==> config.mk <==
export PLATFORM = asap7
export DESIGN_NAME = upr_play_ctrl
export DESIGN_NICKNAME = d
export VERILOG_FILES = /design/src/rtl/upr_play_ctrl.sv
export SDC_FILE = /design/constraint.sdc
export NUM_CORES = 1
export LEC_CHECK = 0
export BUFFER_PORTS_ARGS = -buffer_cell BUFx3_ASAP7_75t_R
export CAP_MARGIN = 20
export CELL_PAD_IN_SITES_DETAIL_PLACEMENT = 0
export CELL_PAD_IN_SITES_GLOBAL_PLACEMENT = 2
export CORE_ASPECT_RATIO = 1.25
export CORE_MARGIN = 1
export CORE_UTILIZATION = 44
export CORNER = BC
export CTS_BUF_LIST = BUFx8_ASAP7_75t_R
export DETAILED_ROUTE_END_ITERATION = 10
export PLACE_DENSITY = 0.89
export SLEW_MARGIN = 20
export SYNTH_ARGS = -nofsm -noshare
export SYNTH_HDL_FRONTEND = slang
export SYNTH_SLANG_ARGS = --single-unit
==> constraint.sdc <==
# times in ps, capacitances in fF
create_clock -name clk -period 360 [get_ports clk]
set_clock_uncertainty 20 [all_clocks]
set_input_delay 0 -clock clk [delete_from_list [all_inputs] [get_ports clk]]
set_output_delay 0 -clock clk [all_outputs]
set_load 1 [all_outputs]
==> src/rtl/upr_play_ctrl.sv <==
// upr_play_ctrl - UART-configured sequencer for the ROM sample-playback path.
// Framed packets (A5, CMD, D3..D0, CS) set the phase step, loop bounds and run
// state; a 32-bit phase accumulator issues ROM addresses, and returned samples
// are registered for the TX datapath.
// Build option: define UPR_GAIN_EN to add the 8-bit output gain (CMD 0x05),
// which costs one extra pipeline stage on data_out/data_vld.
//
// Parser states:
//   S_IDLE | waiting for 0xA5 sync byte
//   S_CMD  | next byte is the command
//   S_DATA | collecting D3..D0, MSB first
//   S_CS   | next byte is the checksum
//   S_EXEC | one cycle, command applied

module upr_play_ctrl #(
    parameter logic [15:0] MAX_ADR  = 16'd12586,
    parameter logic [31:0] DEF_STEP = 32'd477901,
    parameter int          TIMEOUT  = 100000,
    parameter int          ROM_LAT  = 1
) (
    input  logic        clk,
    input  logic        rst,
    input  logic [7:0]  uart_in,
    input  logic        uart_rcv,
    input  logic        btn,
    input  logic [15:0] rom_in,
    output logic [15:0] adr_rom,
    output logic [31:0] data_out,
    output logic        data_vld,
    output logic        running,
    output logic        err,
    output logic        tst
);
    localparam int            TW       = $clog2(TIMEOUT + 1);
    localparam logic [TW-1:0] TMO_LOAD = TW'(TIMEOUT - 1);

    typedef enum logic [2:0] {S_IDLE, S_CMD, S_DATA, S_CS, S_EXEC} state_t;
    state_t state, state_nxt;

    logic [7:0]    cmd_q;
    logic [31:0]   data_q;
    logic [1:0]    byte_cnt;
    logic [TW-1:0] tmo_cnt;
    logic [7:0]    cs_calc;
    logic          cmd_ok;
    logic          tmo_hit;
    logic          pkt_err;
    logic          exec;

    logic [31:0]   step;
    logic [15:0]   start_adr;
    logic [15:0]   end_adr;
    logic [31:0]   acc;
    logic          run;
    logic          run_nxt;
    logic [2:0]    btn_sync;
    logic          btn_rel;
    logic [32:0]   sum;
    logic          tick;
    logic          wrap;
    logic [ROM_LAT:0] tick_pipe;

    assign cs_calc = cmd_q ^ data_q[31:24] ^ data_q[23:16] ^ data_q[15:8] ^ data_q[7:0];
    assign exec    = (state == S_EXEC);
`ifdef UPR_GAIN_EN
    assign cmd_ok  = (cmd_q >= 8'h01) && (cmd_q <= 8'h05);
`else
    assign cmd_ok  = (cmd_q >= 8'h01) && (cmd_q <= 8'h04);
`endif
    // The EXEC cycle is never waiting on the UART, so it is exempt from timeout
    assign tmo_hit = ((state == S_CMD) || (state == S_DATA) || (state == S_CS))
                     && !uart_rcv && (tmo_cnt == '0);

    // Parser state register
    always_ff @(posedge clk or negedge rst) begin
        if (!rst) state <= S_IDLE;
        else      state <= state_nxt;
    end

    // Parser next-state and error decode
    always_comb begin
        state_nxt = state;
        pkt_err   = 1'b0;
        case (state)
            S_IDLE: if (uart_rcv && (uart_in == 8'hA5)) state_nxt = S_CMD;
            S_CMD:  if (uart_rcv) state_nxt = S_DATA;
            S_DATA: if (uart_rcv && (byte_cnt == 2'd3)) state_nxt = S_CS;
            S_CS: begin
                if (uart_rcv) begin
                    if (uart_in == cs_calc) begin
                        state_nxt = S_EXEC;
                    end else begin
                        state_nxt = S_IDLE;
                        pkt_err   = 1'b1;
                    end
                end
            end
            S_EXEC: begin
                state_nxt = S_IDLE;
                if (!cmd_ok) pkt_err = 1'b1;
            end
            default: state_nxt = S_IDLE;
        endcase
        if (tmo_hit) begin
            state_nxt = S_IDLE;
            pkt_err   = 1'b1;
        end
    end

    // Packet capture and inter-byte timeout down-counter
    always_ff @(posedge clk or negedge rst) begin
        if (!rst) begin
            cmd_q    <= '0;
            data_q   <= '0;
            byte_cnt <= '0;
            tmo_cnt  <= TMO_LOAD;
            err      <= 1'b0;
        end else begin
            err <= pkt_err;
            if ((state == S_IDLE) || uart_rcv) tmo_cnt <= TMO_LOAD;
            else if (tmo_cnt != '0)            tmo_cnt <= tmo_cnt - TW'(1);
            if (state == S_CMD) begin
                byte_cnt <= '0;
                if (uart_rcv) cmd_q <= uart_in;
            end
            if ((state == S_DATA) && uart_rcv) begin
                data_q   <= {data_q[23:0], uart_in};
                byte_cnt <= byte_cnt + 2'd1;
            end
        end
    end

    // Configuration registers written from EXEC
    always_ff @(posedge clk or negedge rst) begin
        if (!rst) begin
            step      <= DEF_STEP;
            start_adr <= '0;
            end_adr   <= MAX_ADR;
        end else if (exec) begin
            if (cmd_q == 8'h01) step      <= data_q;
            if (cmd_q == 8'h02) start_adr <= data_q[15:0];
            if (cmd_q == 8'h03) end_adr   <= data_q[15:0];
        end
    end

    // Button: two-flop synchroniser plus one delay flop for release detect
    always_ff @(posedge clk or negedge rst) begin
        if (!rst) btn_sync <= '0;
        else      btn_sync <= {btn_sync[1:0], btn};
    end
    assign btn_rel = btn_sync[2] & ~btn_sync[1];

    // A run command overrides a simultaneous button toggle
    always_comb begin
        run_nxt = run;
        if (exec && (cmd_q == 8'h04)) run_nxt = data_q[0];
        else if (btn_rel)             run_nxt = ~run;
    end

    assign sum  = {1'b0, acc} + {1'b0, step};
    assign tick = run && run_nxt && sum[32];
    assign wrap = (adr_rom >= end_adr) || (adr_rom < start_adr);

    // Run state, phase accumulator and address generation
    always_ff @(posedge clk or negedge rst) begin
        if (!rst) begin
            run     <= 1'b0;
            acc     <= '0;
            adr_rom <= '0;
        end else begin
            run <= run_nxt;
            if (run_nxt && !run) begin
                acc     <= '0;
                adr_rom <= start_adr;
            end else if (!run_nxt) begin
                acc <= '0;
            end else begin
                acc <= sum[31:0];
                if (sum[32]) adr_rom <= wrap ? start_adr : adr_rom + 16'd1;
            end
        end
    end

    // Track each tick until its ROM word is on rom_in
    always_ff @(posedge clk or negedge rst) begin
        if (!rst) tick_pipe <= '0;
        else      tick_pipe <= {tick_pipe[ROM_LAT-1:0], tick};
    end

`ifdef UPR_GAIN_EN
    logic [7:0]  gain;
    logic [23:0] prod_q;
    logic        prod_vld;

    // Gain register written from EXEC
    always_ff @(posedge clk or negedge rst) begin
        if (!rst)                          gain <= 8'd11;
        else if (exec && (cmd_q == 8'h05)) gain <= data_q[7:0];
    end

    // Multiply stage followed by the output register
    always_ff @(posedge clk or negedge rst) begin
        if (!rst) begin
            prod_q   <= '0;
            prod_vld <= 1'b0;
            data_out <= '0;
            data_vld <= 1'b0;
        end else begin
            prod_vld <= tick_pipe[ROM_LAT];
            if (tick_pipe[ROM_LAT]) prod_q <= 24'(rom_in) * 24'(gain);
            data_vld <= prod_vld;
            if (prod_vld) data_out <= {8'h00, prod_q};
        end
    end
`else
    // Output register captures the ROM word
    always_ff @(posedge clk or negedge rst) begin
        if (!rst) begin
            data_out <= '0;
            data_vld <= 1'b0;
        end else begin
            data_vld <= tick_pipe[ROM_LAT];
            if (tick_pipe[ROM_LAT]) data_out <= {16'h0000, rom_in};
        end
    end
`endif

    assign running = run;
    assign tst     = acc[31];

endmodule
==> asap7_excerpts/config.mk <==
# Excerpt of asap7/config.mk
# The design's config.mk overrides what is set with ?=.
export DONT_USE_CELLS          = *x1p*_ASAP7* *xp*_ASAP7*
export DONT_USE_CELLS          += SDF* ICG*
export IO_PLACER_H             ?= M4
export IO_PLACER_V             ?= M5
export PLACE_DENSITY ?= 0.60
export MIN_ROUTING_LAYER       ?= M2
export MIN_CLK_ROUTING_LAYER   ?= M4
export MAX_ROUTING_LAYER       ?= M7
==> asap7_excerpts/tech.lef <==
# Excerpt of asap7/lef/asap7_tech_1x_201209.lef
LAYER M1
  TYPE ROUTING ;
  DIRECTION VERTICAL ;
  PITCH 0.036 ;
  WIDTH 0.018 ;
END M1
LAYER M2
  TYPE ROUTING ;
  DIRECTION HORIZONTAL ;
  WIDTH 0.018 ;
  PITCH 0.045 0.036 ;
END M2
LAYER M3
  TYPE ROUTING ;
  DIRECTION VERTICAL ;
  PITCH 0.036 ;
  WIDTH 0.018 ;
END M3
LAYER M4
  TYPE ROUTING ;
  DIRECTION HORIZONTAL ;
  PITCH 0.048 ;
  WIDTH 0.024 ;
END M4
LAYER M5
  TYPE ROUTING ;
  DIRECTION VERTICAL ;
  PITCH 0.048 ;
  WIDTH 0.024 ;
END M5
LAYER M6
  TYPE ROUTING ;
  DIRECTION HORIZONTAL ;
  PITCH 0.064 ;
  WIDTH 0.032 ;
END M6
LAYER M7
  TYPE ROUTING ;
  DIRECTION VERTICAL ;
  PITCH 0.064 ;
  WIDTH 0.032 ;
  TYPE ROUTING ;
  DIRECTION VERTICAL ;
END M7
# Excerpt of asap7/lef/asap7sc7p5t_28_R_1x_220121a.lef
SITE asap7sc7p5t
  CLASS CORE ;
  SIZE 0.054 BY 0.270 ;
END asap7sc7p5t
==> asap7_excerpts/setRC.tcl <==
# Excerpt of asap7/setRC.tcl
# kohm/um and fF/um, for estimates until the routed wires are extracted.
set_layer_rc -layer M2 -resistance 4.62311E-02 -capacitance 1.84542E-01
set_layer_rc -layer M3 -resistance 3.63251E-02 -capacitance 1.53955E-01
set_layer_rc -layer M4 -resistance 2.03083E-02 -capacitance 1.89434E-01
set_layer_rc -layer M5 -resistance 1.93005E-02 -capacitance 1.71593E-01
set_layer_rc -layer M6 -resistance 1.18619E-02 -capacitance 1.76146E-01
set_layer_rc -layer M7 -resistance 1.25311E-02 -capacitance 1.47030E-01
set_wire_rc -signal -resistance 3.23151E-02 -capacitance 1.73323E-01
set_wire_rc -clock -resistance 5.13971E-02 -capacitance 1.44549E-01
==> asap7_excerpts/cells.lib <==
/* An excerpt, not the whole library; the values are those that the flow read. Cells: for some kinds
   of gate, the type with the most instances after synthesis (run 1). It also covers part of the
   worst setup path after synthesis (run 1). Some of that path's arcs have their delay table, in
   full. Where several tables fit an arc's edges, the slowest sets its delay; tables that set no
   delay on this path are left out. Further tables are examples, with their first few index points
   only. All files have the units and conditions of the first. Everything else is left out. */
/* asap7/lib/NLDM/asap7sc7p5t_AO_RVT_FF_nldm_211120.lib.gz */
library (asap7sc7p5t_AO_RVT_FF_nldm_211120) {
  delay_model : table_lookup;
  capacitive_load_unit (1,ff);
  leakage_power_unit : "1pW";
  time_unit : "1ps";
  voltage_unit : "1V";
  nom_temperature : 0;
  nom_voltage : 0.77;
  operating_conditions (PVT_0P77V_0C) {
    process : 1;
    temperature : 0;
    voltage : 0.77;
  }
  cell (AOI21x1_ASAP7_75t_R) {
    area : 0.11664;
    leakage_power () {
      value : 80.7926;
    }
    pin (Y) {
      direction : output;
      function : "(!A1 * !B) + (!A2 * !B)";
      max_capacitance : 23.04;
    }
    pin (A1) {
      direction : input;
      capacitance : 1.23979;
    }
    pin (A2) {
      direction : input;
      capacitance : 1.08977;
    }
    pin (B) {
      direction : input;
      capacitance : 1.24162;
    }
  }
}
/* asap7/lib/NLDM/asap7sc7p5t_INVBUF_RVT_FF_nldm_220122.lib.gz */
library (asap7sc7p5t_INVBUF_RVT_FF_nldm_211120) {
  lu_table_template (delay_template_7x7_x1) {
    variable_1 : input_net_transition;
    variable_2 : total_output_net_capacitance;
  }
  cell (BUFx6f_ASAP7_75t_R) {
    area : 0.1458;
    pin (Y) {
      direction : output;
      function : "A";
      max_capacitance : 184.32;
      timing () {
        related_pin : "A";
        timing_sense : positive_unate;
        timing_type : combinational;
        cell_fall (delay_template_7x7_x1) {
          index_1 ("5, 10, 20, 40, 80, 160, 320");
          index_2 ("2.88, 5.76, 11.52, 23.04, 46.08, 92.16, 184.32");
          values ( \
            "11.6621, 13.293, 16.0337, 20.8956, 30.1405, 48.369, 84.7359", \
            "13.3651, 14.9841, 17.745, 22.5971, 31.841, 50.0699, 86.4332", \
            "16.4406, 18.0847, 20.795, 25.6444, 34.9128, 53.1437, 89.5148", \
            "20.8547, 22.59, 25.426, 30.38, 39.6808, 57.9089, 94.2168", \
            "27.0463, 28.9333, 31.9833, 37.1106, 46.4456, 64.7215, 101.006", \
            "35.7222, 37.8226, 41.1084, 46.4533, 55.8543, 74.0139, 110.301", \
            "48.2373, 50.5824, 54.2681, 60.1279, 69.7688, 87.9994, 124.265" \
          );
        }
      }
    }
    pin (A) {
      direction : input;
      capacitance : 1.33316;
    }
  }
  cell (INVx1_ASAP7_75t_R) {
    area : 0.04374;
    leakage_power () {
      value : 32.6162;
    }
    pin (Y) {
      direction : output;
      function : "!A";
      max_capacitance : 46.08;
    }
    pin (A) {
      direction : input;
      capacitance : 0.683716;
    }
  }
}
/* asap7/lib/NLDM/asap7sc7p5t_OA_RVT_FF_nldm_211120.lib.gz */
library (asap7sc7p5t_OA_RVT_FF_nldm_211120) {
  lu_table_template (delay_template_7x7_x1) {
    variable_1 : input_net_transition;
    variable_2 : total_output_net_capacitance;
  }
  cell (OA21x2_ASAP7_75t_R) {
    area : 0.10206;
    pin (Y) {
      direction : output;
      function : "(A1 * B) + (A2 * B)";
      max_capacitance : 92.16;
      timing () {
        related_pin : "B";
        timing_sense : positive_unate;
        timing_type : combinational;
        when : "(A1 * A2)";
        cell_fall (delay_template_7x7_x1) {
          index_1 ("5, 10, 20, 40, 80, 160, 320");
          index_2 ("1.44, 2.88, 5.76, 11.52, 23.04, 46.08, 92.16");
          values ( \
            "12.4677, 14.5516, 18.2006, 25.0519, 38.4863, 65.2578, 118.72", \
            "14.1352, 16.1933, 19.8461, 26.6951, 40.1495, 66.942, 120.383", \
            "17.1927, 19.2881, 22.9558, 29.818, 43.2566, 70.0209, 123.483", \
            "21.7549, 23.9414, 27.7033, 34.6294, 48.0322, 74.7743, 128.237", \
            "28.1035, 30.4625, 34.3515, 41.3422, 54.7656, 81.5446, 135.04", \
            "36.816, 39.4501, 43.5654, 50.6303, 64.0401, 90.7739, 144.264", \
            "49.3379, 52.345, 56.8778, 64.3144, 77.808, 104.664, 157.966" \
          );
        }
      }
    }
    pin (A1) {
      direction : input;
      capacitance : 0.618357;
    }
    pin (A2) {
      direction : input;
      capacitance : 0.64849;
    }
    pin (B) {
      direction : input;
      capacitance : 0.636321;
    }
  }
}
/* asap7/lib/NLDM/asap7sc7p5t_SIMPLE_RVT_FF_nldm_211120.lib.gz */
library (asap7sc7p5t_SIMPLE_RVT_FF_nldm_250407) {
  lu_table_template (delay_template_7x7) {
    variable_1 : input_net_transition;
    variable_2 : total_output_net_capacitance;
  }
  power_lut_template (power_template_7x7) {
    variable_1 : input_transition_time;
    variable_2 : total_output_net_capacitance;
  }
  cell (AND2x2_ASAP7_75t_R) {
    area : 0.08748;
    cell_leakage_power : 91.3895;
    leakage_power () {
      value : 91.3895;
    }
    pin (Y) {
      direction : output;
      function : "(A * B)";
      max_capacitance : 92.16;
    }
    pin (A) {
      direction : input;
      capacitance : 0.565527;
    }
    pin (B) {
      direction : input;
      capacitance : 0.577011;
    }
  }
  cell (NOR2x1_ASAP7_75t_R) {
    area : 0.08748;
    pin (Y) {
      direction : output;
      function : "(!A * !B)";
      max_capacitance : 46.08;
      timing () {
        related_pin : "B";
        timing_sense : negative_unate;
        timing_type : combinational;
        cell_rise (delay_template_7x7) {
          index_1 ("5, 10, 20, 40, 80, 160, 320");
          index_2 ("0.72, 1.44, 2.88, 5.76, 11.52, 23.04, 46.08");
          values ( \
            "5.97304, 7.93538, 11.7201, 19.1487, 33.8854, 63.3077, 122.093", \
            "7.35075, 9.4301, 13.2457, 20.7021, 35.4657, 64.9064, 123.721", \
            "9.11875, 11.9025, 16.3684, 23.8618, 38.6546, 68.128, 126.977", \
            "11.4874, 15.1058, 20.9371, 30.0901, 45.1159, 74.5354, 133.43", \
            "14.5919, 19.3293, 27.0275, 39.0425, 57.5385, 87.6138, 146.398", \
            "18.7822, 24.9336, 34.8863, 50.7146, 75.1764, 112.421, 172.605", \
            "24.3169, 32.3296, 45.2711, 65.9873, 98.0907, 147.468, 222.148" \
          );
        }
      }
    }
    pin (A) {
      direction : input;
      capacitance : 1.08944;
    }
    pin (B) {
      direction : input;
      capacitance : 1.10419;
    }
  }
  cell (XNOR2x2_ASAP7_75t_R) {
    area : 0.16038;
    cell_leakage_power : 154.365;
    leakage_power () {
      value : 154.365;
    }
    pin (Y) {
      direction : output;
      function : "(A * B) + (!A * !B)";
      max_capacitance : 92.16;
      internal_power () {
        related_pin : "B";
        rise_power (power_template_7x7) {
          index_1 ("5, 10, 20");
          index_2 ("1.44, 2.88");
          values ( \
            "1.28126, 1.30148", \
            "1.26902, 1.28803", \
            "1.2616, 1.28099" \
          );
        }
      }
    }
    pin (A) {
      direction : input;
      capacitance : 1.08224;
    }
    pin (B) {
      direction : input;
      capacitance : 1.01434;
    }
  }
}
/* asap7/lib/NLDM/asap7sc7p5t_SEQ_RVT_FF_nldm_220123.lib */
library (asap7sc7p5t_SEQ_RVT_FF_nldm_220123) {
  power_lut_template (passive_power_template_7x1) {
    variable_1 : input_transition_time;
  }
  cell (DFFASRHQNx1_ASAP7_75t_R) {
    area : 0.37908;
    leakage_power () {
      value : 190.671;
    }
    pin (QN) {
      direction : output;
      function : "IQN";
      max_capacitance : 46.08;
    }
    pin (CLK) {
      direction : input;
      capacitance : 0.503152;
      internal_power () {
        when : "(!D * !RESETN * !SETN * !QN)";
        rise_power (passive_power_template_7x1) {
          index_1 ("5, 10, 20");
          values ( \
            "0.3345, 0.32966, 0.324972" \
          );
        }
      }
    }
    pin (D) {
      direction : input;
      capacitance : 0.623429;
    }
    pin (RESETN) {
      direction : input;
      capacitance : 0.802909;
    }
    pin (SETN) {
      direction : input;
      capacitance : 1.16446;
    }
    ff (IQN,IQNN) {
      clear : "!SETN";
      clocked_on : "CLK";
      next_state : "!D";
      preset : "!RESETN";
    }
  }
}
Yosys cells after proc, flatten, opt, wreduce, memory -nomap -nowiden
Cells that the tools add are included.

Add/sub/neg operators: 4. Order comparisons: 4. Eq/ne operators: 15. Muxes and demuxes: 24. Bitwise operators: 7. Reductions and logical operators: 29.

Operator list (count): two-way mux 16 bit (4); two-way mux 32 bit (2); two-way mux 17 bit (2); adder 32 x 32 -> 33 bit (1); XOR 8 bit (4); two-way mux 3 bit (6); logical NOT 17 bit (1); nonzero test 17 bit (1); subtractor 17 x 1 -> 17 bit (second input constant) (1); adder 16 x 1 -> 16 bit (second input constant) (1); equality test 8 x 2 -> 1 bit (second input constant) (2); greater-or-equal comparator 16 bit (1); less-than comparator 16 bit (1); case mux 3 bit (4 select lines) (1); logical AND 1 bit (10); AND reduction 2 bit (5); != test 3 bit (second input constant) (3); equality test 8 x 1 -> 1 bit (second input constant) (1); equality test 8 x 3 -> 1 bit (second input constant) (1); equality test 8 bit (1); equality test 8 bit (second input constant) (1); greater-or-equal comparator 8 x 1 -> 1 bit (second input constant) (1); less-or-equal comparator 8 x 3 -> 1 bit (second input constant) (1); nonzero test 2 bit (4); other kinds (15) (27).

Register bits after elaboration: 198. Bits of input ports: 28. Output and inout bits: 52. Logic and storage cells: 99.

Logic depth before layout (Yosys ltp)
Gate-level depths: netlist (run 1).

Depth in word-level cells: 9. Mapped depth: 12. Depth with buffers taken out: 11.

Worst setup path before layout (run 1)
No wires, ideal clock.

Kind: flip-flop to flip-flop. Start point: register step[0]. End point: register adr_rom[1]. Setup time: 5.9 ps. Arrival time: 314.1 ps. Data required time: 334.1 ps. Setup slack: 19.9 ps. Stages on the path, launching flop included: 13. Buffers on the path: 1. Clock period less this slack: 340.1 ps. Cells stage by stage: DFFASRHQNx1 > NOR2x1 > FAx1 > MAJx2 > MAJx2 > OA221x2 > OR3x1 > AO21x1 > AO21x1 > BUFx6f > OR5x1 > OA21x2 > OA211x2.

Word-level cells in the longest chain between the ends: 3.

Ends and longest elaborated chain: start: declaration (line 50) `logic [31:0] step;`; start signal: assignment (line 140) `if (cmd_q == 8'h01) step <= data_q;`; adder 32 x 32 -> 33 bit (line 160) `assign sum = {1'b0, acc} + {1'b0, step};`; nonzero test 2 bit (no source line); AND reduction 2 bit (no source line); end signal: assignment (line 174) `adr_rom <= start_adr;`; end signal: assignment (line 179) `if (sum[32]) adr_rom <= wrap ? start_adr : adr_rom + 16'd1;`; end: declaration (line 27) `output logic [15:0] adr_rom,`.

Every way passes these cells. A chain may end at the register's enable or synchronous reset.

Final worst setup path (run 1)
Start point: register acc[1]. End point: register adr_rom[5].

Word-level cells in the longest chain between the ends: 3.

Ends and longest elaborated chain: start: declaration (line 53) `logic [31:0] acc;`; start signal: assignment (line 178) `acc <= sum[31:0];`; adder 32 x 32 -> 33 bit (line 160); nonzero test 2 bit (no source line); AND reduction 2 bit (no source line).

Every way passes these cells.

Use of the excerpt's cells after synthesis (run 1)
Cells by type: DFFASRHQNx1 (count 198, total area 75.058 µm²); AND2x2 (count 105, total area 9.185 µm²); AOI21x1 (count 88, total area 10.264 µm²); INVx1 (count 80, total area 3.499 µm²); XNOR2x2 (count 73, total area 11.708 µm²); OA21x2 (count 67, total area 6.838 µm²); NOR2x1 (count 39, total area 3.412 µm²); BUFx6f (count 2, total area 0.292 µm²); types not in the excerpt (37) (count 547, total area 58.247 µm²); total (count 1199, total area 178.503 µm²).

Cell delays on the worst setup path before layout (run 1)
No wires, ideal clock.

Kind: flip-flop to flip-flop. Clock arrival at the launching flip-flop: 0.0 ps.

Arc by arc: DFFASRHQNx1 (pins CLK to QN, transitions rise to fall, input slew 0.0 ps, fanout 5, output load 4.71 fF, arc delay 51.3 ps); NOR2x1 (pins B to Y, transitions fall to rise, input slew 35.5 ps, fanout 1, output load 1.65 fF, arc delay 15.2 ps); FAx1 (pins CI to CON, transitions rise to fall, input slew 19.8 ps, fanout 2, output load 2.25 fF, arc delay 21.8 ps); MAJx2 (pins B to Y, transitions fall to fall, input slew 31.9 ps, fanout 1, output load 1.08 fF, arc delay 27.4 ps); MAJx2 (pins C to Y, transitions fall to fall, input slew 8.2 ps, fanout 3, output load 2.58 fF, arc delay 22.4 ps); OA221x2 (pins B1 to Y, transitions fall to fall, input slew 12.4 ps, fanout 3, output load 2.31 fF, arc delay 25.8 ps); OR3x1 (pins B to Y, transitions fall to fall, input slew 12.2 ps, fanout 3, output load 2.36 fF, arc delay 26.0 ps); AO21x1 (pins A2 to Y, transitions fall to fall, input slew 16.5 ps, fanout 3, output load 2.45 fF, arc delay 21.4 ps); AO21x1 (pins A1 to Y, transitions fall to fall, input slew 15.3 ps, fanout 3, output load 2.64 fF, arc delay 22.6 ps); BUFx6f (pins A to Y, transitions fall to fall, input slew 16.2 ps, fanout 10, output load 7.08 fF, arc delay 17.5 ps); OR5x1 (pins A to Y, transitions fall to fall, input slew 9.6 ps, fanout 1, output load 0.63 fF, arc delay 25.3 ps); OA21x2 (pins B to Y, transitions fall to fall, input slew 11.2 ps, fanout 1, output load 0.43 fF, arc delay 13.0 ps); OA211x2 (pins B to Y, transitions fall to fall, input slew 5.8 ps, fanout 1, output load 0.62 fF, arc delay 24.2 ps).

Arrival time: 314.1 ps. Data required time: 334.1 ps. Setup slack: 19.9 ps.

==> results.sh, run 1 <==
export IMPL_crit_arrival_ps=375
export IMPL_fmax_ghz=2.84
export IMPL_p_sw_frac=0.381
export IMPL_hp_class="in2async"
export IMPL_crit_slowest_cell="DFFASRHQNx1"
export IMPL_max_stage_delay_ps=47
export IMPL_io_buffers=63
export IMPL_rsz0062_at_grt="false"
export IMPL_cp_max_fo=24
export IMPL_finalHoldViolCount=0
export IMPL_grt_pass1_wl_um=5960
export IMPL_htreeDepth=4
export IMPL_cts_tree="done"
export IMPL_grt_max_degree=48
export IMPL_cp_required_ps=383
export IMPL_clkPwrFrac=0.214
export IMPL_worst_pin_slew_ps=153
export IMPL_cts_made_buffers=17
export IMPL_cp_cell_sequence="INVx1 -> FAx1 -> MAJx2 -> MAJx2 -> OA221x2 -> OR3x1 -> AO21x2 -> AO21x2 -> BUFx12f -> OR3x4 -> AOI21x1 -> AOI211x1"
export IMPL_yosysSeqAreaShare=0.420
export IMPL_rows=83
export IMPL_async_reset_ff_frac=1.00
export IMPL_p_per_area_mw_per_mm2=12400
export IMPL_start_util=0.443
export IMPL_cap_viol_max_count=0
export IMPL_antenna_cells=0
export IMPL_path_clk_slew_ps=16
export IMPL_layout_common_cells="DFFASRHQNx1 (198), TIEHIx1 (198), BUFx2 (170), AND2x2 (105), BUFx3 (96)"
export IMPL_synth_area_leaders="DFFASRHQNx1 (42%), XNOR2x2 (6.6%), AOI21x1 (5.8%)"
export IMPL_crit_path_end_kind="flop"
export IMPL_synth_cell_types=45
export IMPL_syn_cell_area_sq_um=179
export IMPL_gp_congestion=0.566
export IMPL_synthToLayoutAreaGrowth_pct=19.6
export IMPL_yosys_warnings=1
export IMPL_final_layout_size_suffix_gt1_frac=0.431
export IMPL_power_total_uw=2660
export IMPL_fillerInstances=2062
export IMPL_grt_use_total=0.0940
export IMPL_ios=80
export IMPL_dieArea_sq_um=491
export IMPL_grt_pass1_vias=11537
export IMPL_drtIter0Drc=262
export IMPL_firstDrtPassIters=4
export IMPL_drc=0
export IMPL_synthFlopType="DFFASRHQNx1"
export IMPL_clock_latency_ps=54
export IMPL_core_area_sq_um=403
export IMPL_yosys_area_top_type="DFFASRHQNx1"
export IMPL_die_w_um=20.0
export IMPL_slew_viol_final=0
export IMPL_wl_per_cell_um=2.08
export IMPL_worstSetupPathType="reg2reg"
export IMPL_status="finished, final reports clean"
export IMPL_nets=1656
export IMPL_synth_area_per_cell_sq_um=0.149
export IMPL_slew_headroom=0.523
export IMPL_switchingPower_uw=1010
export IMPL_cts_buffer_depth=2
export IMPL_min_period_ps=352
export IMPL_routed_wl_um=3750
export IMPL_vias=12399
export IMPL_place_hpwl_um=2600
export IMPL_p_leak_uw=0.119
export IMPL_p_seq_frac=0.346
export IMPL_syn_instance_count=1199
export IMPL_combPwrFrac=0.440
export IMPL_yosysTopAreaCellShare=0.420
export IMPL_setup_viol=0
export IMPL_synth_seq_cells=198
export IMPL_viasPerCell=6.87
export IMPL_grt_overflow=0
export IMPL_p_int_uw=1640
export IMPL_cts_root_buf="BUFx8"
export IMPL_die_h_um=24.5
export IMPL_irDropWorstVdd_mv=7.45
export IMPL_cts_sinks=198
export IMPL_layout_worst_path_cycle_share=0.977
export IMPL_tns_ps=0
export IMPL_cp_start_kind="flop"
export IMPL_ant_nets=0
-- critical path, delay by kind of cell, from the launching register on --
| kind | cells | cell delay (ps) |
|---|---|---|
| simple gates | 2 | 64 |
| flops | 1 | 47 |
| compound gates | 5 | 96 |
| fa+ha+maj | 3 | 72 |
| buf+inv | 2 | 34 |
-- layer usage --
metal  vias up  wire [um]  global-route usage
M6           0          0                   0
M7           -          0                   0
M2        7148       1420               0.206
M5           0         65              0.0212
M4          65        201              0.0166
M1        4709          -                   -
M3         477       2070               0.211
-- power groups by stage --
stage / sequential, uW / combinational, uW / clock, uW
after floorplan: 869 / 967 / 0
after global placement: 937 / 1090 / 0
after detailed placement: 938 / 1100 / 0
after CTS: 923 / 1160 / 577
after global routing: 932 / 1220 / 600
final: 920 / 1170 / 568
-- cell usage after synthesis, drive strengths merged, types with 2 or more instances --
cell and n:
AND3 87, MAJ 40, OR2 30, AOI22 3
AOI211 13, OA21 67, XNOR2 74, AO32 2
DFFASRHQN 198, OA211 22, AOI21 88, AND4 13
AO21 54, OA31 3, OR4 8, AO22 10
OAI21 10, AO221 11, XOR2 51, NAND2 58
OA221 2, OA22 3, BUF 75, OR5 5
AND2 105, NOR2 39, OR3 33, AOI221 2
AND5 7, INV 80
-- final cells by class --
class | instances | area [sq um] | area share
Tap cell | 166 | 4.84 | 0.0227
Multi-Input combinational cell | 844 | 94.1 | 0.441
Inverter | 80 | 3.50 | 0.0164
Timing Repair Buffer | 272 | 21.7 | 0.102
Clock inverter | 14 | 1.63 | 0.00765
Sequential cell | 198 | 75.1 | 0.352
Tie cell | 214 | 9.36 | 0.0439
Clock buffer | 18 | 3.15 | 0.0148
-- state kept, by name (all words and copies together) (netlist names) --
register	flops
acc	32
adr_rom	16
btn_sync	3
byte_cnt	2
cmd_q	8
data_out	16
data_q	32
data_vld	1
end_adr	16
err	1
running	1
start_adr	16
state	3
step	32
tick_pipe	2
tmo_cnt	17
-- cell families (layout without fill, tap and decap cells) --
group	count (synthesis)	in the layout	synth area share
AND/OR/NAND/NOR	387	387	0.196
flip-flops	198	198	0.420
other	2	214	0.000490
AO/OA/AOI/OAI	291	291	0.188
buffers and inverters	155	384	0.0518
XOR/XNOR	125	125	0.112
adder cells (fa/ha/maj)	41	41	0.0305
-- per-stage QoR --
stage	hold slack, ps	cell area [sq um]	worst slack (ps)	util	instances
4_1_cts	0.836	213	0.309	0.529	1804
2_1_floorplan	-45.8	188	19.9	-	1411
3_3_place_gp	-19.7	196	5.14	0.486	1602
3_5_place_dp	-19.8	196	2.46	0.486	1602
6_report	4.18	213	8.26	0.530	1806
5_1_grt	3.03	213	0.561	0.530	1806
-- path summary, 6_finish.rpt --
check	slack [ps]	cells after the start	start	end
max in group asynchronous	213	7	rst	end_adr[3]
worst max register to register	8	12	acc[1]	adr_rom[5]
worst min-delay path	4	6	rst	acc[12]
min in group clk	6	7	uart_in[3]	cmd_q[3]
worst max-delay path	8	12	acc[1]	adr_rom[5]
worst min register to register	11	1	tick_pipe[0]	tick_pipe[1]
-- repair_timing --
item | in CTS | in global routing
endpoints found under the hold margin | 252 | 0
hold buffers | 170 | 0
resized for setup | 0 | 4
endpoints found under the setup margin | 0 | 4
setup buffers | 0 | 2
Power figures use the tool's default switching activity.
==> run 2, diff against run 1 <==
Settings changed: CTS_BUF_LIST BUFx8_ASAP7_75t_R to BUFx2_ASAP7_75t_R BUFx4_ASAP7_75t_R BUFx8_ASAP7_75t_R.
==> run 2 against run 1 <==
Net effect: cell count unchanged; sequential share of layout area hardly changed; total power increased by 0.30%; wire length is the same.
==> results.sh, run 2 (synthesized netlist as in run 1, its figures left out) <==
export IMPL_setup_viol=0
export IMPL_wl_per_cell_um=2.08
export IMPL_worst_pin_slew_ps=152
export IMPL_hp_class="in2async"
export IMPL_utilization=0.530
export IMPL_ant_nets=0
export IMPL_p_seq_frac=0.345
export IMPL_status="finished, final reports clean"
export IMPL_ios=80
export IMPL_rows=83
export IMPL_cts_tree="done"
export IMPL_hold_ws_ps=4.78
export IMPL_die_w_um=20.0
export IMPL_routed_wl_um=3750
export IMPL_dieArea_sq_um=491
export IMPL_clkPwrFrac=0.216
export IMPL_vias=12402
export IMPL_path_clk_slew_ps=16
export IMPL_combPwrFrac=0.438
export IMPL_synthToLayoutAreaGrowth_pct=19.6
export IMPL_cts_sinks=198
export IMPL_cap_viol_max_count=0
export IMPL_post_place_ws_ps=2.46
export IMPL_fmax_ghz=2.84
export IMPL_place_hpwl_um=2600
export IMPL_switchingPower_uw=1010
export IMPL_irDropWorstVdd_mv=7.46
export IMPL_start_util=0.443
export IMPL_drc=0
export IMPL_gp_congestion=0.566
export IMPL_core_area_sq_um=403
export IMPL_io_buffers=63
export IMPL_grt_pass1_vias=11541
export IMPL_p_leak_uw=0.119
export IMPL_crit_path_end_kind="flop"
export IMPL_rsz0062_at_grt="false"
export IMPL_cts_buffer_depth=2
export IMPL_min_period_ps=352
export IMPL_drtIter0Drc=241
export IMPL_p_int_uw=1650
export IMPL_tns_ps=0
export IMPL_die_h_um=24.5
export IMPL_slew_viol_final=0
export IMPL_cts_root_buf="BUFx8"
export IMPL_cp_required_ps=383
export IMPL_cp_max_fo=24
export IMPL_grt_pass1_wl_um=5960
export IMPL_firstDrtPassIters=3
export IMPL_crit_arrival_ps=375
export IMPL_htreeDepth=4
export IMPL_p_sw_frac=0.380
export IMPL_grt_overflow=0
export IMPL_slew_headroom=0.524
export IMPL_cts_made_buffers=17
export IMPL_p_per_area_mw_per_mm2=12500
export IMPL_grt_max_degree=48
export IMPL_layout_worst_path_cycle_share=0.976
export IMPL_worst_slack_ps=8.47
export IMPL_worstSetupPathType="reg2reg"
export IMPL_cp_start_kind="flop"
export IMPL_clock_latency_ps=52
export IMPL_reg_largest_list="acc: 32 flops, data_q: 32 flops, step: 32 flops"
export IMPL_finalHoldViolCount=0
export IMPL_layout_common_cells="DFFASRHQNx1 (198), TIEHIx1 (198), BUFx2 (173), AND2x2 (105), BUFx3 (96)"
export IMPL_final_layout_size_suffix_gt1_frac=0.433
export IMPL_viasPerCell=6.87
export IMPL_nets=1656
export IMPL_antenna_cells=0
export IMPL_grt_use_total=0.0940
-- run 2: changes by cell type in the layout (fill, tap and decap cells not counted) --
| cell | before | now |
|---|---|---|
| BUFx2 | 170 | 173 |
| INVx1 | 83 | 80 |
-- run 2: layer usage --
metal	wire, um	track usage
M2	1410	0.205
M3	2080	0.211
M4	206	0.0167
M5	65	0.0212
M6	0	0
M7	0	0
-- run 2: path summary, 6_finish.rpt --
check                              from           end  slack (ps)  cells past startpoint
setup / recovery                 acc[1]    adr_rom[5]           8                     12
hold / removal                      rst       acc[12]           5                      6
setup reg to reg                 acc[1]    adr_rom[5]           8                     12
hold reg to reg            tick_pipe[0]  tick_pipe[1]          10                      1
max in group asynchronous           rst    end_adr[3]         211                      7
min in group clk             uart_in[3]      cmd_q[3]           6                      7
-- run 2: critical path, stage by stage (launching register included) --
cell         delay [ps]
DFFASRHQNx1          47
INVx1                15
FAx1                 21
MAJx2                28
MAJx2                23
OA221x2              27
OR3x1                27
AO21x2               24
AO21x2               25
BUFx12f              20
OR3x4                37
AOI21x1              10
AOI211x1             10
-- run 2: stage by stage --
stage          cell area (sq um)  power, uW  std cells
2_1_floorplan                188       1840       1411
3_5_place_dp                 196       2040       1602
3_3_place_gp                 196       2030       1602
4_1_cts                      213       2670       1804
6_report                     214       2660       1806
5_1_grt                      214       2760       1806
-- run 2: power by group through the flow --
stage,Clock [uW],Sequential (uW),Combinational (uW)
floorplan,0,869,967
global placement,0,937,1090
detailed placement,0,938,1100
CTS,586,923,1160
global route,607,932,1220
finish,576,920,1170
-- run 2: timing repair --
| item | CTS | global route |
|---|---|---|
| resized for setup | 0 | 4 |
| hold endpoints to repair | 252 | 0 |
| endpoints found under the setup margin | 0 | 4 |
| setup buffers | 0 | 2 |
| hold buffers | 170 | 0 |
-- run 2: area by class of cell --
type | instances | area, sq um
clock buffer | 21 | 3.37
clock inverter | 11 | 1.50
fill | 2056 | 189
inverter | 80 | 3.50
multi-input combinational | 844 | 94.1
sequential | 198 | 75.1
tap | 166 | 4.84
tie | 214 | 9.36
timing repair buffer | 272 | 21.7
==> run 3, diff against run 2 <==
Settings changed: ABC_AREA set to 1, CORE_UTILIZATION 44 to 43.
==> run 3 against run 2 <==
Net effect: hold slack better by 3.4 ps; wire length increased by 5.6%; highest routed layer unchanged; largest power group unchanged; combinational power grew 45%; critical endpoint is now adr_rom[3].
==> results.sh, run 3 <==
export IMPL_cap_viol_max_count=0
export IMPL_cts_setup_buffers=0
export IMPL_ant_nets=0
export IMPL_layout_common_cells="NOR2x1 (240), DFFASRHQNx1 (198), TIEHIx1 (198), INVx1 (186), BUFx2 (169)"
export IMPL_grt_max_degree=59
export IMPL_power_total_uw=3240
export IMPL_crit_slowest_cell="DFFASRHQNx1"
export IMPL_crit_path_end_kind="flop"
export IMPL_dieArea_sq_um=540
export IMPL_worst_pin_slew_ps=242
export IMPL_yosys_area_top_type="DFFASRHQNx1"
export IMPL_yosysSeqAreaShare=0.387
export IMPL_finalHoldViolCount=0
export IMPL_synth_area_leaders="DFFASRHQNx1 (39%), NOR2x1 (11%), XOR2x2 (7.4%)"
export IMPL_cts_sinks=198
export IMPL_synth_seq_cells=198
export IMPL_final_cells=2052
export IMPL_syn_cell_area_sq_um=194
export IMPL_antenna_cells=0
export IMPL_reg_largest_list="acc: 32 flops, data_q: 32 flops, step: 32 flops"
export IMPL_io_buffers=63
export IMPL_hp_class="reg2reg"
export IMPL_synth_area_per_cell_sq_um=0.134
export IMPL_grt_overflow=0
export IMPL_irDropWorstVdd_mv=5.32
export IMPL_grt_pass1_vias=12051
export IMPL_fmax_ghz=3.34
export IMPL_die_h_um=25.7
export IMPL_syn_instance_count=1449
export IMPL_grt_pass1_wl_um=6290
export IMPL_cts_tree="done"
export IMPL_wl_per_cell_um=1.93
export IMPL_worstSetupPathType="reg2reg"
export IMPL_start_util=0.435
export IMPL_cp_buffers_inverters=2
export IMPL_max_stage_delay_ps=58
export IMPL_drtIter0Drc=135
export IMPL_worst_slack_ps=60.4
export IMPL_nets=1894
export IMPL_fillerInstances=2347
export IMPL_slew_headroom=0.244
export IMPL_cts_root_buf="BUFx8"
export IMPL_critical_path_top_delay_family="compound AO/OA/AOI/OAI gates"
export IMPL_cp_cell_sequence="XOR2x2 -> INVx1 -> NOR2x1 -> AND2x2 -> NAND2x1 -> OAI21x1 -> AOI21x1 -> AOI21x1 -> BUFx6f -> NOR2x1 -> AOI21x1"
export IMPL_cts_made_buffers=17
export IMPL_final_layout_size_suffix_gt1_frac=0.289
export IMPL_drc=0
export IMPL_utilization=0.511
export IMPL_synthFlopType="DFFASRHQNx1"
export IMPL_htreeDepth=4
export IMPL_p_per_area_mw_per_mm2=14200
export IMPL_use_m3=0.204
export IMPL_dp_cells=1852
export IMPL_synth_most_common_cell="NOR2x1"
export IMPL_rows=87
export IMPL_vias=13000
export IMPL_ios=80
export IMPL_crit_arrival_ps=317
export IMPL_rrSetupSlack_ps=60
export IMPL_slew_viol_final=0
export IMPL_mostFrequentLayoutCell="NOR2x1"
export IMPL_grt_use_total=0.0915
export IMPL_yosys_warnings=1
export IMPL_die_w_um=21.0
export IMPL_async_reset_ff_frac=1.00
export IMPL_routed_wl_um=3960
export IMPL_status="finished, final reports clean"
export IMPL_busiest_layer="M3"
export IMPL_place_hpwl_um=2920
export IMPL_p_leak_uw=0.121
export IMPL_firstDrtPassIters=4
export IMPL_rsz0062_at_grt="false"
export IMPL_netlist_top_cells_count="NOR2x1 (241), DFFASRHQNx1 (198), INVx1 (186)"
export IMPL_synthToLayoutAreaGrowth_pct=17.5
export IMPL_cp_start_kind="flop"
export IMPL_yosysTopAreaCellShare=0.387
export IMPL_path_clk_slew_ps=17
export IMPL_gp_congestion=0.575
export IMPL_core_area_sq_um=445
export IMPL_clock_latency_ps=53
export IMPL_min_period_ps=300
export IMPL_tns_ps=0
export IMPL_synth_cell_types=43
export IMPL_cp_required_ps=378
export IMPL_layout_worst_path_cycle_share=0.832
export IMPL_grtUsagem2=0.203
export IMPL_setup_viol=0
export IMPL_crit_top_cell="AOI21x1"
export IMPL_gr_usage_m4=0.0162
export IMPL_viasPerCell=6.34
export IMPL_post_place_ws_ps=66.7
export IMPL_cts_buffer_depth=2
export IMPL_cp_max_fo=22
run 3: report_power, final:
group,switching (uW),internal [uW],total (uW)
registers,201,746,947
clock network,346,252,598
logic,855,841,1700
total,1400,1840,3240
run 3: cells by family after synthesis:
| kind of cell | Yosys count | share of synthesized area |
|---|---|---|
| other cells | 2 | 0.000452 |
| flops | 198 | 0.387 |
| simple gates | 475 | 0.227 |
| compound gates | 374 | 0.202 |
| fa+ha+maj | 10 | 0.00715 |
| buf+inv | 273 | 0.0790 |
| xor+xnor | 117 | 0.0972 |
run 3: timing repair:
action	4_1_cts	5_1_grt
resized for setup	0	0
hold buffers	168	0
hold endpoints to repair	123	0
run 3: area by class of cell:
cell class,count,area (sq um),area share
clock inverter,14,2.45,0.0108
multi-input combinational,976,103,0.454
inverter,211,9.74,0.0428
tap,174,5.07,0.0223
sequential,198,75.1,0.330
timing repair buffer,247,19.6,0.0860
tie,214,9.36,0.0411
clock buffer,18,3.05,0.0134
run 3: metal layers:
layer,wire length [um],part of all wire
M7,0,0
M3,2170,0.55
M4,217,0.055
M6,0,0
M5,67,0.017
M2,1510,0.38
run 3: final timing paths:
path,startpoint,end,depth (start not counted)
max,step[9],adr_rom[3],11
min,btn_sync[0],btn_sync[1],1
max reg2reg,step[9],adr_rom[3],11
min reg2reg,btn_sync[0],btn_sync[1],1
max in group asynchronous,rst,step[9],5
min in group asynchronous,rst,acc[9],5
run 3: per-stage QoR:
step                area [sq um]  hold slack, ps
floorplan                    203           -45.8
global placement             210           -19.8
detailed placement           210           -19.7
CTS                          228            2.25
global route                 228            8.00
finish                       228            8.15
